<file path="src/rtl/ama_riscv_pipeline_ctrl.sv">
// Pipeline hazard/flush controller for the AMA-RISCV 5-stage core: load-use stalls,
// branch/JALR resolution wait with timeout, JAL fetch flush, post-reset flush and bubble counter.
module ama_riscv_pipeline_ctrl #(
    parameter int INIT_CYCLES = 3,
    parameter int MAX_WAIT    = 4,
    parameter int CNT_W       = 32
) (
    input  logic             clk,
    input  logic             rst,
    input  logic             branch_id,
    input  logic             jalr_id,
    input  logic             jal_id,
    input  logic [4:0]       rs1_id,
    input  logic [4:0]       rs2_id,
    input  logic             rs1_used_id,
    input  logic             rs2_used_id,
    input  logic             load_ex,
    input  logic [4:0]       rd_ex,
    input  logic             resolve_valid,
    input  logic             resolve_taken,
    output logic             stall_if,
    output logic             stall_id,
    output logic             clear_if,
    output logic             clear_id,
    output logic             clear_ex,
    output logic             ctrl_busy,
    output logic             timeout_err,
    output logic [CNT_W-1:0] bubble_cnt
);

    localparam int INIT_W = $clog2(INIT_CYCLES + 1);
    localparam int WAIT_W = $clog2(MAX_WAIT + 1);
    localparam logic [INIT_W-1:0] INIT_LAST = INIT_W'(INIT_CYCLES - 1);
    localparam logic [WAIT_W-1:0] WAIT_LAST = WAIT_W'(MAX_WAIT - 1);

    typedef enum logic [1:0] {ST_INIT, ST_RUN, ST_WAIT} state_t;

    state_t            state, state_nxt;
    logic [INIT_W-1:0] init_cnt, init_cnt_nxt;
    logic [WAIT_W-1:0] wait_cnt, wait_cnt_nxt;
    logic              timeout_q, timeout_now;
    logic [CNT_W-1:0]  bubble_q;
    logic              load_use, bubble_inc;

    assign load_use = load_ex && (rd_ex != 5'd0) &&
                      ((rs1_used_id && (rs1_id == rd_ex)) || (rs2_used_id && (rs2_id == rd_ex)));

    // NOTE: every signal written here gets a default first so no latch is inferred.
    always_comb begin
        state_nxt    = state;
        init_cnt_nxt = init_cnt;
        wait_cnt_nxt = wait_cnt;
        timeout_now  = 1'b0;
        stall_if     = 1'b0;
        stall_id     = 1'b0;
        clear_if     = 1'b0;
        clear_id     = 1'b0;
        clear_ex     = 1'b0;
        ctrl_busy    = 1'b0;

        case (state)
            ST_INIT: begin
                {stall_if, clear_if, clear_id, clear_ex, ctrl_busy} = 5'b11111;
                if (init_cnt == INIT_LAST) begin
                    state_nxt    = ST_RUN;
                    init_cnt_nxt = '0;
                end else begin
                    init_cnt_nxt = init_cnt + 1'b1;
                end
            end
            ST_RUN: begin
                // Load-use blocks control flow; a waiting branch is taken up next cycle.
                if (load_use) begin
                    {stall_if, stall_id, clear_ex} = 3'b111;
                end else if (branch_id || jalr_id) begin
                    state_nxt    = ST_WAIT;
                    wait_cnt_nxt = '0;
                end else if (jal_id) begin
                    clear_if = 1'b1;
                end
            end
            ST_WAIT: begin
                {stall_if, clear_id, ctrl_busy} = 3'b111;
                if (resolve_valid) begin
                    stall_if  = 1'b0;
                    clear_if  = resolve_taken;
                    state_nxt = ST_RUN;
                end else if (wait_cnt == WAIT_LAST) begin
                    stall_if    = 1'b0;
                    clear_if    = 1'b1;
                    timeout_now = 1'b1;
                    state_nxt   = ST_RUN;
                end else begin
                    wait_cnt_nxt = wait_cnt + 1'b1;
                end
            end
            default: state_nxt = ST_INIT;
        endcase

        if (rst) begin
            {stall_if, clear_if, clear_id, clear_ex, ctrl_busy} = 5'b11111;
            stall_id = 1'b0;
        end
    end

    assign bubble_inc  = (state != ST_INIT) && (clear_id || clear_ex);
    assign timeout_err = !rst && (timeout_q || timeout_now);
    assign bubble_cnt  = rst ? '0 : bubble_q;

    // NOTE: sequential state uses non-blocking assignments so all registers update together.
    always_ff @(posedge clk) begin
        if (rst) begin
            state     <= ST_INIT;
            init_cnt  <= '0;
            wait_cnt  <= '0;
            timeout_q <= 1'b0;
            bubble_q  <= '0;
        end else begin
            state    <= state_nxt;
            init_cnt <= init_cnt_nxt;
            wait_cnt <= wait_cnt_nxt;
            if (timeout_now) timeout_q <= 1'b1;
            if (bubble_inc)  bubble_q  <= bubble_q + 1'b1;
        end
    end

endmodule

</file>
<file path="config.mk">
export PLATFORM = asap7
export DESIGN_NAME = ama_riscv_pipeline_ctrl
export DESIGN_NICKNAME = d
export VERILOG_FILES = /design/src/rtl/ama_riscv_pipeline_ctrl.sv
export SDC_FILE = /design/constraint.sdc
export NUM_CORES = 1
export LEC_CHECK = 0
export ABC_AREA = 1
export ABC_CLOCK_PERIOD_IN_PS = 300
export BUFFER_PORTS_ARGS = -buffer_cell BUFx2_ASAP7_75t_R
export CAP_MARGIN = 5
export CORE_MARGIN = 2
export CORE_UTILIZATION = 30
export CORNER = TC
export CTS_CLUSTER_SIZE = 14
export DETAILED_ROUTE_END_ITERATION = 7
export GPL_TIMING_DRIVEN = 1
export PLACE_DENSITY = 0.47
export SETUP_SLACK_MARGIN = 2.0
export SLEW_MARGIN = 20
export SYNTH_ARGS = -nofsm -noshare
export SYNTH_HDL_FRONTEND = slang
export SYNTH_SLANG_ARGS = --single-unit
</file>
<file path="constraint.sdc">
# times in ps, capacitances in fF
create_clock -name clk -period 300 [get_ports clk]
set_input_delay 30 -clock clk [delete_from_list [all_inputs] [get_ports clk]]
set_output_delay 30 -clock clk [all_outputs]
set_load 10 [all_outputs]
</file>
Yosys cells after proc, flatten, opt, wreduce, memory -nomap -nowiden
Cells that the tools add are included.
- word-level logic and storage cells: 71
- flip-flop bits (word level): 40
- muxes and demuxes: 33
- reduce and logical (&&, ||, !) cells: 18
- equal/unequal tests: 12
- add/sub/neg operators: 3
- operators with widths (cell ; number):
    $add A32 B1 Y32 const B ; 1
    $mux W32 ; 1
    $mux W1 ; 17
    $mux W2 ; 6
    $mux W3 ; 4
    $eq A5 B5 Y1 ; 2
    $ne A2 B2 Y1 const B ; 5
    $logic_and A1 B1 Y1 ; 6
    $pmux W1 S3 ; 2
    $pmux W2 S3 ; 1
    $pmux W3 S2 ; 1
    $reduce_and A5 Y1 ; 1
    $reduce_bool A5 Y1 ; 1
    $eq A2 B2 Y1 const B ; 2
    $logic_or A1 B1 Y1 ; 4
    $reduce_and A4 Y1 ; 1
    $reduce_bool A2 Y1 ; 2
    $add A3 B1 Y3 const B ; 1
    $eq A3 B2 Y1 const B ; 1
    $ne A3 B3 Y1 const B ; 1
    $add A2 B1 Y2 const B ; 1
    $eq A2 B1 Y1 const B ; 1
    $logic_not A2 Y1 ; 1
    $pmux W1 S2 ; 1
    other kinds (2) ; 2

Depth between registers and ports, before layout
Gate-level depths: netlist of the first run.
- depth in word-level cells: 9
- mapped depth: 10
- gate-level depth less buffers: 10

Worst setup path after synthesis of the first run
OpenSTA, ideal clock, no wires.
- path type: register to register
- from: reg state[0]
- to: reg bubble_q[28]
- path buffers: 3
- arrival time: 260.6 ps
- period minus slack after synthesis: 282.1 ps
- setup slack: 17.9 ps
- setup time: 21.5 ps
- cell stages (with the launch flop): 10
- path through: DFFHQNx1 -> BUFx3 -> NOR2x1 -> INVx2 -> AO21x1 -> OA21x2 -> BUFx6f -> BUFx12f -> OAI21x1 -> AOI21x1
- longest elaborated chain between the ends: 6
- elaborated cells between the ends (all ways): 11
- those cells by class: eq/ne: 2; mux: 4; reduce/logical: 5
- ends and longest elaborated chain (item ; line ; source):
    start: declaration ; 38 ; state_t state, state_nxt;
    start signal: assignment ; 119 ; state <= state_nxt;
    $eq A2 B2 Y1 or $logic_not A2 Y1 (tied branches) ; 61 ; case (state)
    $reduce_or A2 Y1 (no line) (*) ; n/a ;
    $mux W1 (*) ; 61 ;
    $mux W1 (*) ; 100 ; if (rst) begin
    via clear_id ; 24 ; output logic clear_id,
    $logic_or A1 B1 Y1 (*) ; 106 ; assign bubble_inc = (state != ST_INIT) && (clear_id || clear_ex);
    $logic_and A1 B1 Y1 (*) ; 106 ;
    end signal: assignment ; 123 ; if (bubble_inc) bubble_q <= bubble_q + 1'b1;
    end: declaration ; 42 ; logic [CNT_W-1:0] bubble_q;
The timed path passes the listed nets; every way through them passes the cells marked *.
A chain may end at the register's enable or synchronous reset.

Final worst setup path of the first run
- from: reg state[0]
- to: out clear_if
- longest elaborated chain between the ends: 3
- elaborated cells between the ends (all ways): 5
- those cells by class: eq/ne: 2; mux: 2; reduce/logical: 1
- ends and longest elaborated chain (item ; line ; source):
    $eq A2 B2 Y1, or another cell as far along ; 61 ;
    $pmux W1 S3 (*) ; 61 ;
    $mux W1 (*) ; 100 ;
    end: declaration ; 23 ; output logic clear_if,
Every way passes the cells marked *; elsewhere a longest branch is shown, timed or not.

==> impl_table.tex, run 1 <==
\begin{tabular}{lr}
\hline
Metric & Value \\
\hline
\multicolumn{2}{l}{\textbf{STA}} \\
Worst-case headroom to the max-slew limit & 0.679 \\
Minimum hold slack & 16.7 ps \\
Crit path time final & 303 ps \\
Max Clock Skew & 3.99 ps \\
Setup slack of the critical path after layout & -3.08 ps \\
Transition time of the tightest slew-check pin & 103 ps \\
Unrepaired setup endpoints after global routing & yes \\
Slew Limit Fails & 0 \\
Portion of the clock cycle consumed by the worst path in the final layout & 1.01 \\
Finish-stage setup viols & 1 \\
Hold Vio Cnt, Final & 0 \\
Achievable clock frequency & 3300 MHz \\
Final setup TNS & -3.08 ps \\
\multicolumn{2}{l}{\textbf{Yosys}} \\
Xor and xnor fraction of the mapped netlist area & 0.0951 \\
Most used flip-flop cell after synthesis & DFFHQNx1\_ASAP7\_75t\_R \\
Post-synthesis sequential area ratio & 0.247 \\
Synth warn & 1 \\
Async set or reset register ratio after synthesis & 0 \\
Fraction of the mapped netlist area in adder cells & 0 \\
Cells after synthesis & 397 \\
Syn Area/Cell & 0.119 µm² \\
Synthesized-area fraction occupied by ao, oa, aoi and oai cells & 0.193 \\
FF+latch count, synth & 40 \\
Combined area of all synthesized cells & 47.2 µm² \\
Dominant combinational cell family by area after synthesis & simple AND/OR/NAND/NOR gates \\
Net count after synthesis & 422 \\
Post-synth cell types & 27 \\
Simple logic cell fraction of the synthesized area & 0.377 \\
\multicolumn{2}{l}{\textbf{Placement}} \\
Port Buf Inserts & 63 \\
Half-perimeter wire length after placement & 825 µm \\
Routability-driven placement congestion ratio & 0.527 \\
Placement Cell Area & 54.4 µm² \\
\multicolumn{2}{l}{\textbf{Worst setup path}} \\
Largest delay share family, worst path & flip-flops \\
RR Endpoint & bubble\_q[23] \\
Buf+Inv Stages, Crit Path & 2 \\
Kind of end point of the critical path & output port \\
Reg2Reg Depth & 7 \\
Maximum fanout encountered on the critical timing path & 5 \\
CP Data Arrival Time & 273 ps \\
WS Path Type & register to output port \\
Delay of the slowest critical-path stage & 68 ps \\
Startpoint kind of the worst setup timing path & register \\
Reg2reg start & bubble\_q[1] \\
Worst-case register-to-register setup slack & 22 ps \\
Dominant cell type by count on the critical path & BUFx6f\_ASAP7\_75t\_R \\
List of cells traversed by the critical path & BUFx6f -> AND2x2 -> NOR2x1 -> OA211x2 -> OAI21x1 -> BUFx6f \\
WP data required & 270 ps \\
Standard cell with the maximum stage delay on the critical path & DFFHQNx2\_ASAP7\_75t\_R \\
\multicolumn{2}{l}{\textbf{GRT}} \\
First-pass GRT wire length & 1.68 mm \\
Total routing resource utilization after global routing & 0.0468 \\
Largest net degree at the start of global routing & 38 \\
Via count of the first global-routing pass & 3314 \\
Overflow left after global routing & 0 \\
\multicolumn{2}{l}{\textbf{Cells and area}} \\
Growth of design area from synthesis to finish & 20.6\% \\
Final instance area & 56.9 µm² \\
Filler cell count & 801 \\
Fraction of final layout cells with drive strength greater than 1 & 0.332 \\
Nets & 506 \\
Diode count & 0 \\
\multicolumn{2}{l}{\textbf{Floorplanning}} \\
Die height & 16.5 µm \\
Chip width & 16.5 µm \\
Count of standard-cell rows & 45 \\
Ports placed on the boundary & 64 \\
Initial cell density of the core & 0.312 \\
Die footprint & 274 µm² \\
Standard cell core area & 152 µm² \\
\multicolumn{2}{l}{\textbf{Flow run}} \\
Count of maximum capacitance violations & 0 \\
\multicolumn{2}{l}{\textbf{Power}} \\
Worst supply voltage drop on vdd & 0.00304 V \\
P per Cell Area & 9860 mW/mm² \\
Leakage Power & 52.6 nW \\
Total design power & 0.561 mW \\
\multicolumn{2}{l}{\textbf{CTS}} \\
Maximum level of the CTS H-tree & 2 \\
Clk Tree Root Cell & BUFx4\_ASAP7\_75t\_R \\
CTS tree & built \\
CTS buffer count & 5 \\
\# hold bufs at CTS & 0 \\
Worst-skew pair later-pin latency & 58 ps \\
Clock transition at the registers of the reported paths & 26 ps \\
Maximum clock insertion buffer count & 2 \\
Total number of clock tree sinks & 40 \\
\multicolumn{2}{l}{\textbf{Routing}} \\
First DRT Iteration DRCs & 38 \\
Count of vias placed by the detailed router & 3400 \\
Count of antenna-violating nets left after detailed routing & 0 \\
DRC violation count after routing & 0 \\
Routed length per instance & 1.83 µm \\
Vias per inst & 5.94 \\
Routed wire length & 1.05 mm \\
DR pass1 iterations & 2 \\
\multicolumn{2}{l}{\textbf{Status}} \\
Result of the run & finished, violations left \\
Violated checks & setup timing \\
\multicolumn{2}{l}{\textbf{Hold path}} \\
WHS Path Cells & 3 \\
Hold Path Sink & bubble\_q[25] \\
Classification of the worst-slack hold path & primary input to register \\
HP Start & rst \\
\hline
\end{tabular}
## routing by layer
metal | routed length (µm) | global-route usage
M6 | 0 | 0
M2 | 436 | 0.103
M5 | 25 | 0.0124
M4 | 107 | 0.0264
M7 | 0 | 0
M3 | 477 | 0.0868
## how the worst max path moves through the flow
| stage | start | end | slack, ps | cells past startpoint |
|---|---|---|---|---|
| after global routing | state[1] | clear_if | -16 | 7 |
| after floorplan | state[0] | bubble_q[28] | 18 | 9 |
| final | state[0] | clear_if | -3 | 6 |
| after CTS | state[1] | clear_if | -8 | 7 |
| after detailed placement | state[0] | wait_cnt[1] | 15 | 9 |
| after global placement | state[0] | wait_cnt[1] | 19 | 9 |
## cell type report
class                      instances  area (µm²)  share of cell area
sequential                        40        11.7               0.205
timing repair buffer              94        7.93               0.139
inverter                          48        2.17              0.0381
tap                               90        2.62              0.0461
multi-input combinational        292        31.4               0.551
clock buffer                       8        1.14              0.0200
## report_power, final
group	leakage, nW	internal [mW]	switching, mW
Sequential	8.83	0.173	0.00938
Combinational	42.3	0.0979	0.151
Clock	1.52	0.0726	0.0576
## state kept, by name (all words and copies together) (netlist names)
name       flops
bubble_q      32
state          2
init_cnt       2
wait_cnt       3
timeout_q      1
## cells by family after synthesis
logic type	Yosys count
simple gates	181
compound gates	83
buf+inv	65
flops	40
xor+xnor	28
## timing repair
action | CTS | global route
gates resized for setup | 13 | 4
pin swaps | 2 | 1
setup buffers | 10 | 2
setup endpoints to repair | 4 | 4
## worst reg2reg max path: cells and delay by family (launching register included)
kind	cells	stage delay, ps
xor gates and xnor gates	1	42
AOI/OAI and AO/OA	1	12
DFF	1	77
and+or+nand+nor	5	135
## cells in the mapped netlist (4+ instances only)
master / instances / area share
XOR2x2_ASAP7_75t_R: 27 / 0.092
AO21x1_ASAP7_75t_R: 17 / 0.031
AOI21x1_ASAP7_75t_R: 47 / 0.12
AND2x2_ASAP7_75t_R: 8 / 0.015
OAI21x1_ASAP7_75t_R: 10 / 0.025
NAND3x1_ASAP7_75t_R: 12 / 0.041
AND3x1_ASAP7_75t_R: 21 / 0.039
INVx1_ASAP7_75t_R: 47 / 0.044
BUFx2_ASAP7_75t_R: 8 / 0.012
NOR2x1_ASAP7_75t_R: 70 / 0.13
NOR3x1_ASAP7_75t_R: 6 / 0.020
OR4x1_ASAP7_75t_R: 4 / 0.0086
OA21x2_ASAP7_75t_R: 5 / 0.011
OA211x2_ASAP7_75t_R: 4 / 0.0099
DFFHQNx1_ASAP7_75t_R: 40 / 0.25
NAND2x1_ASAP7_75t_R: 50 / 0.093
## placed cells by master, fill, tap and decap left out, types with 10 or more instances in the layout
cell type and instances:
NAND3x1_ASAP7_75t_R 12, OAI21x1_ASAP7_75t_R 10, DFFHQNx1_ASAP7_75t_R 39, AO21x1_ASAP7_75t_R 17, NAND2x1_ASAP7_75t_R 50, NOR2x1_ASAP7_75t_R 70, XOR2x2_ASAP7_75t_R 27, BUFx3_ASAP7_75t_R 26
AOI21x1_ASAP7_75t_R 47, BUFx2_ASAP7_75t_R 59, INVx1_ASAP7_75t_R 43, AND3x1_ASAP7_75t_R 20
## metrics by stage
step	utilization	cells	setup slack [ps]
final	0.376	572	-3.08
after global routing	0.376	572	-15.9
after CTS	0.374	570	-7.97
after detailed placement	0.359	552	14.6
after global placement	0.359	552	18.5
after floorplan	-	397	17.9
(Power assumes the default switching activity.)
==> run 2, diff against run 1 <==
- BUFFER_PORTS_ARGS: -buffer_cell BUFx2_ASAP7_75t_R -> -buffer_cell BUFx4_ASAP7_75t_R
- TNS_END_PERCENT: default -> 50
==> impl_table.tex, run 2 (synthesis gave the netlist of run 1 again) <==
\begin{tabular}{lr}
\hline
Metric & Value \\
\hline
\multicolumn{2}{l}{\textbf{Flow run}} \\
Count of maximum capacitance violations & 0 (unchanged) \\
\multicolumn{2}{l}{\textbf{CTS}} \\
Total number of clock tree sinks & 40 (unchanged) \\
Clock transition at the registers of the reported paths & 24 ps (-2 ps) \\
Maximum level of the CTS H-tree & 2 (unchanged) \\
CTS buffer count & 5 (unchanged) \\
\# hold bufs at CTS & 0 (unchanged) \\
CTS tree & built \\
Worst-skew pair later-pin latency & 58 ps (about the same) \\
Clk Tree Root Cell & BUFx4\_ASAP7\_75t\_R \\
Maximum clock insertion buffer count & 2 (unchanged) \\
\multicolumn{2}{l}{\textbf{Cells and area}} \\
Commonest non-fill, non-tap cells in the layout & NOR2x1\_ASAP7\_75t\_R, BUFx4\_ASAP7\_75t\_R, NAND2x1\_ASAP7\_75t\_R, AOI21x1\_ASAP7\_75t\_R, INVx1\_ASAP7\_75t\_R \\
Fraction of final layout cells with drive strength greater than 1 & 0.329 (-0.00278) \\
Diode count & 0 (unchanged) \\
Growth of design area from synthesis to finish & 22.9\% \\
Reg with most FFs & bubble\_q \\
Registers with the highest flip-flop counts & bubble\_q: 32 flops, wait\_cnt: 3 flops \\
Post-route core utilization & 0.383 (+0.00731) \\
Max FFs per register & 32 (unchanged) \\
Final instance area & 58.1 µm² (+1.9\%) \\
Nets & 504 (-0.40\%) \\
Most frequent standard cell in the layout excluding fill and tap cells & NOR2x1\_ASAP7\_75t\_R \\
\multicolumn{2}{l}{\textbf{Power}} \\
P per Cell Area & 9030 mW/mm² (-8.4\%) \\
Switch Pwr & 0.213 mW (-2.3\%) \\
Gate power share & 0.466 (+0.023) \\
Leakage Power & 56.3 nW (+7.0\%) \\
Clock share of power & 0.186 (-0.046) \\
Worst supply voltage drop on vdd & 0.00343 V (+13\%) \\
Int Power & 0.311 mW (-9.3\%) \\
Sequential group share of total power & 0.347 (+0.022) \\
Switching power share of the total & 0.406 (+0.0179) \\
\multicolumn{2}{l}{\textbf{Routing}} \\
First DRT Iteration DRCs & 57 (+50\%) \\
Routed wire length & 1.05 mm (about the same) \\
DRC violation count after routing & 0 (unchanged) \\
Count of vias placed by the detailed router & 3370 (-0.88\%) \\
Vias per inst & 5.91 (-0.53\%) \\
Routed length per instance & 1.83 µm (+0.25\%) \\
DR pass1 iterations & 4 (+2) \\
Count of antenna-violating nets left after detailed routing & 0 (unchanged) \\
\multicolumn{2}{l}{\textbf{Worst setup path}} \\
CP Data Arrival Time & 277 ps (+3 ps) \\
Maximum fanout encountered on the critical timing path & 4 (-1) \\
WS Path Type & register to output port \\
WP data required & 270 ps (about the same) \\
Startpoint kind of the worst setup timing path & register \\
Kind of end point of the critical path & output port \\
\multicolumn{2}{l}{\textbf{STA}} \\
Achievable clock frequency & 3260 MHz (-1.1\%) \\
Minimum hold slack & 25.3 ps (+8.56 ps) \\
Final setup TNS & -6.51 ps (-3.44 ps) \\
Unrepaired setup endpoints after global routing & yes \\
Worst-case headroom to the max-slew limit & 0.505 (-0.174) \\
Max Clock Skew & 3.06 ps (-0.924 ps) \\
Transition time of the tightest slew-check pin & 158 ps (+55.8 ps) \\
Crit path time final & 307 ps (+3.44 ps) \\
Slew Limit Fails & 0 (unchanged) \\
Finish-stage setup viols & 1 (unchanged) \\
Portion of the clock cycle consumed by the worst path in the final layout & 1.02 (+0.0115) \\
Setup slack of the critical path after layout & -6.51 ps (-3.44 ps) \\
Hold Vio Cnt, Final & 0 (unchanged) \\
\multicolumn{2}{l}{\textbf{Floorplanning}} \\
Ports placed on the boundary & 64 (unchanged) \\
Chip width & 16.5 µm (unchanged) \\
Initial cell density of the core & 0.312 (unchanged) \\
Die footprint & 274 µm² (unchanged) \\
Count of standard-cell rows & 45 (unchanged) \\
Standard cell core area & 152 µm² (unchanged) \\
Die height & 16.5 µm (unchanged) \\
\multicolumn{2}{l}{\textbf{Placement}} \\
Dpl ws & 17.0 ps (+2.32 ps) \\
Half-perimeter wire length after placement & 823 µm (-0.22\%) \\
Routability-driven placement congestion ratio & 0.510 (-3.2\%) \\
Placement Cell Area & 56.2 µm² (+3.4\%) \\
Port Buf Inserts & 63 (unchanged) \\
\multicolumn{2}{l}{\textbf{GRT}} \\
Total routing resource utilization after global routing & 0.0472 (+0.000470) \\
Via count of the first global-routing pass & 3310 (-0.12\%) \\
First-pass GRT wire length & 1.70 mm (+1.5\%) \\
Overflow left after global routing & 0 (unchanged) \\
Largest net degree at the start of global routing & 37 (-2.6\%) \\
\multicolumn{2}{l}{\textbf{Hold path}} \\
Classification of the worst-slack hold path & primary input to register \\
\multicolumn{2}{l}{\textbf{Status}} \\
Result of the run & finished, violations left \\
Violated checks & setup timing \\
\hline
\end{tabular}
[run 2: changes by cell type in the layout (fill, tap and decap cells not counted)]
cell and change:
BUFx4_ASAP7_75t_R +59, BUFx24_ASAP7_75t_R -1, BUFx6f_ASAP7_75t_R -1, BUFx2_ASAP7_75t_R -57, BUFx3_ASAP7_75t_R -2
[run 2: final timing paths]
check | end | cells past startpoint | start | slack [ps]
worst max-delay path | clear_if | 7 | state[1] | -7
worst min-delay path | state[0] | 3 | rst | 25
worst max register to register | bubble_q[23] | 7 | bubble_q[1] | 22
worst min register to register | timeout_q | 1 | timeout_q | 56
[run 2: critical path, stage by stage, from the launching register on]
cell,delay [ps]
DFFHQNx1_ASAP7_75t_R,57
BUFx3_ASAP7_75t_R,25
OR3x1_ASAP7_75t_R,38
NOR2x1_ASAP7_75t_R,13
INVx1_ASAP7_75t_R,11
OA211x2_ASAP7_75t_R,37
OAI21x1_ASAP7_75t_R,10
BUFx6f_ASAP7_75t_R,25
[run 2: timing repair]
action / in CTS / in global routing
endpoints found under the setup margin: 4 / 4
gates resized for setup: 11 / 2
pin swaps: 2 / 1
setup buffers: 4 / 5
[run 2: stage by stage]
stage               total power, mW  cells
global route                  0.545    570
finish                        0.524    570
detailed placement            0.426    553
global placement              0.425    553
CTS                           0.529    565
floorplan                     0.411    397
[run 2: final cells by class]
class | count | area, µm²
Sequential cell | 40 | 11.7
Fill cell | 799 | 93.5
Inverter | 48 | 2.17
Multi-Input combinational cell | 292 | 31.4
Tap cell | 90 | 2.62
Timing Repair Buffer | 92 | 9.40
Clock buffer | 8 | 0.773
[run 2: per-layer routing]
metal  global-route usage  wire (µm)
M7                      0          0
M3                 0.0868        476
M5                 0.0133         27
M2                  0.102        435
M6                      0          0
M4                 0.0290        106
[run 2: power groups by stage]
stage	clock, mW	sequential, mW	combinational [mW]
2_1_floorplan	0	0.187	0.224
3_3_place_gp	0	0.190	0.234
3_5_place_dp	0	0.190	0.235
4_1_cts	0.100	0.182	0.247
5_1_grt	0.105	0.183	0.257
6_report	0.0978	0.182	0.244
==> run 3, diff against run 2 <==
- CORE_UTILIZATION: 30 -> 35
- PLACE_DENSITY: 0.47 -> 0.53
==> impl_table.tex, run 3 (synthesis gave the netlist of run 1 again) <==
\begin{tabular}{lr}
\hline
Metric & Value \\
\hline
\multicolumn{2}{l}{\textbf{Routing}} \\
Routed length per instance & 1.75 µm (-4.8\%) \\
DRC violation count after routing & 0 (unchanged) \\
Vias per inst & 5.88 (-0.49\%) \\
Count of vias placed by the detailed router & 3324 (-1.4\%) \\
Routed wire length & 986 µm (-5.6\%) \\
First DRT Iteration DRCs & 28 (-51\%) \\
Count of antenna-violating nets left after detailed routing & 0 (unchanged) \\
DR pass1 iterations & 2 (-2) \\
\multicolumn{2}{l}{\textbf{Hold path}} \\
Hold Path Sink & state[0] \\
WHS Path Cells & 3 (unchanged) \\
HP Start & rst \\
Classification of the worst-slack hold path & primary input to register \\
\multicolumn{2}{l}{\textbf{CTS}} \\
Maximum clock insertion buffer count & 2 (unchanged) \\
Total number of clock tree sinks & 40 (unchanged) \\
CTS buffer count & 5 (unchanged) \\
Clk Tree Root Cell & BUFx4\_ASAP7\_75t\_R \\
Maximum level of the CTS H-tree & 2 (unchanged) \\
Worst-skew pair later-pin latency & 59 ps (about the same) \\
CTS tree & built \\
Clock transition at the registers of the reported paths & 23 ps (about the same) \\
\multicolumn{2}{l}{\textbf{STA}} \\
Finish-stage setup viols & 3 (+2) \\
Slew Limit Fails & 0 (unchanged) \\
Portion of the clock cycle consumed by the worst path in the final layout & 1.02 (+0.00210) \\
Transition time of the tightest slew-check pin & 70.1 ps (-88.3 ps) \\
Setup slack of the critical path after layout & -7.15 ps (-0.631 ps) \\
Hold Vio Cnt, Final & 0 (unchanged) \\
Final setup TNS & -12.3 ps (-5.79 ps) \\
Worst-case headroom to the max-slew limit & 0.781 (+0.276) \\
Max Clock Skew & 4.26 ps (+1.20 ps) \\
Minimum hold slack & 20.5 ps (-4.84 ps) \\
Unrepaired setup endpoints after global routing & yes \\
Crit path time final & 307 ps (+0.631 ps) \\
Achievable clock frequency & 3260 MHz (-0.21\%) \\
\multicolumn{2}{l}{\textbf{Power}} \\
Total design power & 0.532 mW (+1.5\%) \\
Sequential group share of total power & 0.343 (-0.004) \\
Worst supply voltage drop on vdd & 0.00404 V (+18\%) \\
P per Cell Area & 9140 mW/mm² (+1.2\%) \\
Switch Pwr & 0.214 mW (+0.60\%) \\
Clock share of power & 0.198 (+0.012) \\
Switching power share of the total & 0.403 (-0.00341) \\
Gate power share & 0.459 (-0.007) \\
Leakage Power & 56.6 nW (+0.56\%) \\
Int Power & 0.318 mW (+2.0\%) \\
\multicolumn{2}{l}{\textbf{Worst setup path}} \\
Maximum fanout encountered on the critical timing path & 4 (unchanged) \\
Startpoint kind of the worst setup timing path & register \\
Reg2Reg Depth & 7 (unchanged) \\
Largest delay share family, worst path & buffers and inverters \\
Worst-case register-to-register setup slack & 17 ps (-5 ps) \\
RR Endpoint & bubble\_q[23] \\
Standard cell with the maximum stage delay on the critical path & DFFHQNx1\_ASAP7\_75t\_R \\
WS Path Type & register to output port \\
Reg2reg start & bubble\_q[0] \\
Kind of end point of the critical path & output port \\
Delay of the slowest critical-path stage & 56 ps (about the same) \\
List of cells traversed by the critical path & BUFx3 -> OR3x1 -> NOR2x1 -> INVx1 -> OA211x2 -> OAI21x1 -> BUFx6f \\
WP data required & 270 ps (about the same) \\
CP Data Arrival Time & 277 ps (about the same) \\
Buf+Inv Stages, Crit Path & 3 (unchanged) \\
\multicolumn{2}{l}{\textbf{Cells and area}} \\
Fraction of final layout cells with drive strength greater than 1 & 0.328 (-0.000684) \\
Most frequent standard cell in the layout excluding fill and tap cells & NOR2x1\_ASAP7\_75t\_R \\
Commonest non-fill, non-tap cells in the layout & NOR2x1\_ASAP7\_75t\_R, BUFx4\_ASAP7\_75t\_R, NAND2x1\_ASAP7\_75t\_R, AOI21x1\_ASAP7\_75t\_R, INVx1\_ASAP7\_75t\_R \\
Filler cell count & 738 (-7.6\%) \\
Growth of design area from synthesis to finish & 23.2\% \\
Max FFs per register & 32 (unchanged) \\
Reg with most FFs & bubble\_q \\
Registers with the highest flip-flop counts & bubble\_q: 32 flops, wait\_cnt: 3 flops \\
Diode count & 0 (unchanged) \\
Post-route core utilization & 0.444 (+0.0610) \\
Nets & 505 (+0.20\%) \\
Final instance area & 58.2 µm² (+0.23\%) \\
\multicolumn{2}{l}{\textbf{GRT}} \\
Total routing resource utilization after global routing & 0.0499 (+0.00266) \\
Via count of the first global-routing pass & 3338 (+0.85\%) \\
First-pass GRT wire length & 1.60 mm (-6.1\%) \\
Overflow left after global routing & 0 (unchanged) \\
Largest net degree at the start of global routing & 36 (-2.7\%) \\
\multicolumn{2}{l}{\textbf{Placement}} \\
Half-perimeter wire length after placement & 788 µm (-4.3\%) \\
Placement Cell Area & 56.1 µm² (-0.26\%) \\
Port Buf Inserts & 63 (unchanged) \\
Routability-driven placement congestion ratio & 0.522 (+2.4\%) \\
\multicolumn{2}{l}{\textbf{Status}} \\
Violated checks & setup timing \\
Result of the run & finished, violations left \\
\multicolumn{2}{l}{\textbf{Floorplanning}} \\
Count of standard-cell rows & 42 (-6.7\%) \\
Initial cell density of the core & 0.360 (+0.0488) \\
Standard cell core area & 131 µm² (-14\%) \\
Ports placed on the boundary & 64 (unchanged) \\
Chip width & 15.6 µm (-5.6\%) \\
Die footprint & 244 µm² (-11\%) \\
Die height & 15.6 µm (-5.6\%) \\
\multicolumn{2}{l}{\textbf{Flow run}} \\
Count of maximum capacitance violations & 0 (unchanged) \\
\hline
\end{tabular}
run 3: cell count changes in the layout (fill, tap and decap cells not counted), sizes merged:
cell,delta
INV,+1
run 3: worst min-delay path: stages:
cell	delay, ps
BUFx4_ASAP7_75t_R	21
BUFx10_ASAP7_75t_R	30
AOI21x1_ASAP7_75t_R	12
run 3: timing repair:
| item | in CTS | in global routing |
|---|---|---|
| endpoints found under the setup margin | 4 | 5 |
| setup buffers | 9 | 2 |
| gates resized for setup | 9 | 3 |
| hold buffers | 0 | 0 |
| pin swaps | 2 | 1 |
| endpoints found under the hold margin | 0 | 0 |
run 3: power by group through the flow:
stage	logic, mW	registers [mW]	clock network [mW]
6_report	0.244	0.182	0.105
2_1_floorplan	0.224	0.187	0
5_1_grt	0.256	0.183	0.112
4_1_cts	0.245	0.182	0.108
3_3_place_gp	0.234	0.191	0
3_5_place_dp	0.233	0.191	0
run 3: per-stage QoR:
stage          setup slack, ps  std cells
2_1_floorplan             17.9        397
3_3_place_gp              15.8        546
3_5_place_dp              14.0        546
4_1_cts                  -12.3        563
5_1_grt                  -18.9        565
6_report                 -7.15        565
run 3: worst max path at each step:
stage                      from      endpoint  slack [ps]  depth (start not counted)
finish                 state[1]      clear_if          -7                          7
floorplan              state[0]  bubble_q[28]          18                          9
global placement       state[0]      clear_if          16                          7
detailed placement  bubble_q[0]  bubble_q[23]          14                          7
CTS                    state[1]      clear_if         -12                          7
global route           state[1]      clear_if         -19                          7
run 3: final cells by class:
class,count,area (µm²),area share
Timing Repair Buffer,93,9.54,0.164
Sequential cell,40,11.7,0.201
Clock buffer,7,0.787,0.0135
Multi-Input combinational cell,292,31.5,0.541
Clock inverter,1,0.0729,0.00125
Inverter,48,2.16,0.0371
Tap cell,84,2.45,0.0421
run 3: routing by layer:
metal | part of all wire | vias up | global-route usage | wire [µm]
M7 | 0 | - | 0 | 0
M6 | 0 | 0 | 0 | 0
M5 | 0.046 | 0 | 0.0184 | 45
M4 | 0.087 | 38 | 0.0228 | 86
M3 | 0.45 | 138 | 0.0947 | 448
M2 | 0.41 | 1715 | 0.108 | 405
M1 | - | 1433 | - | -
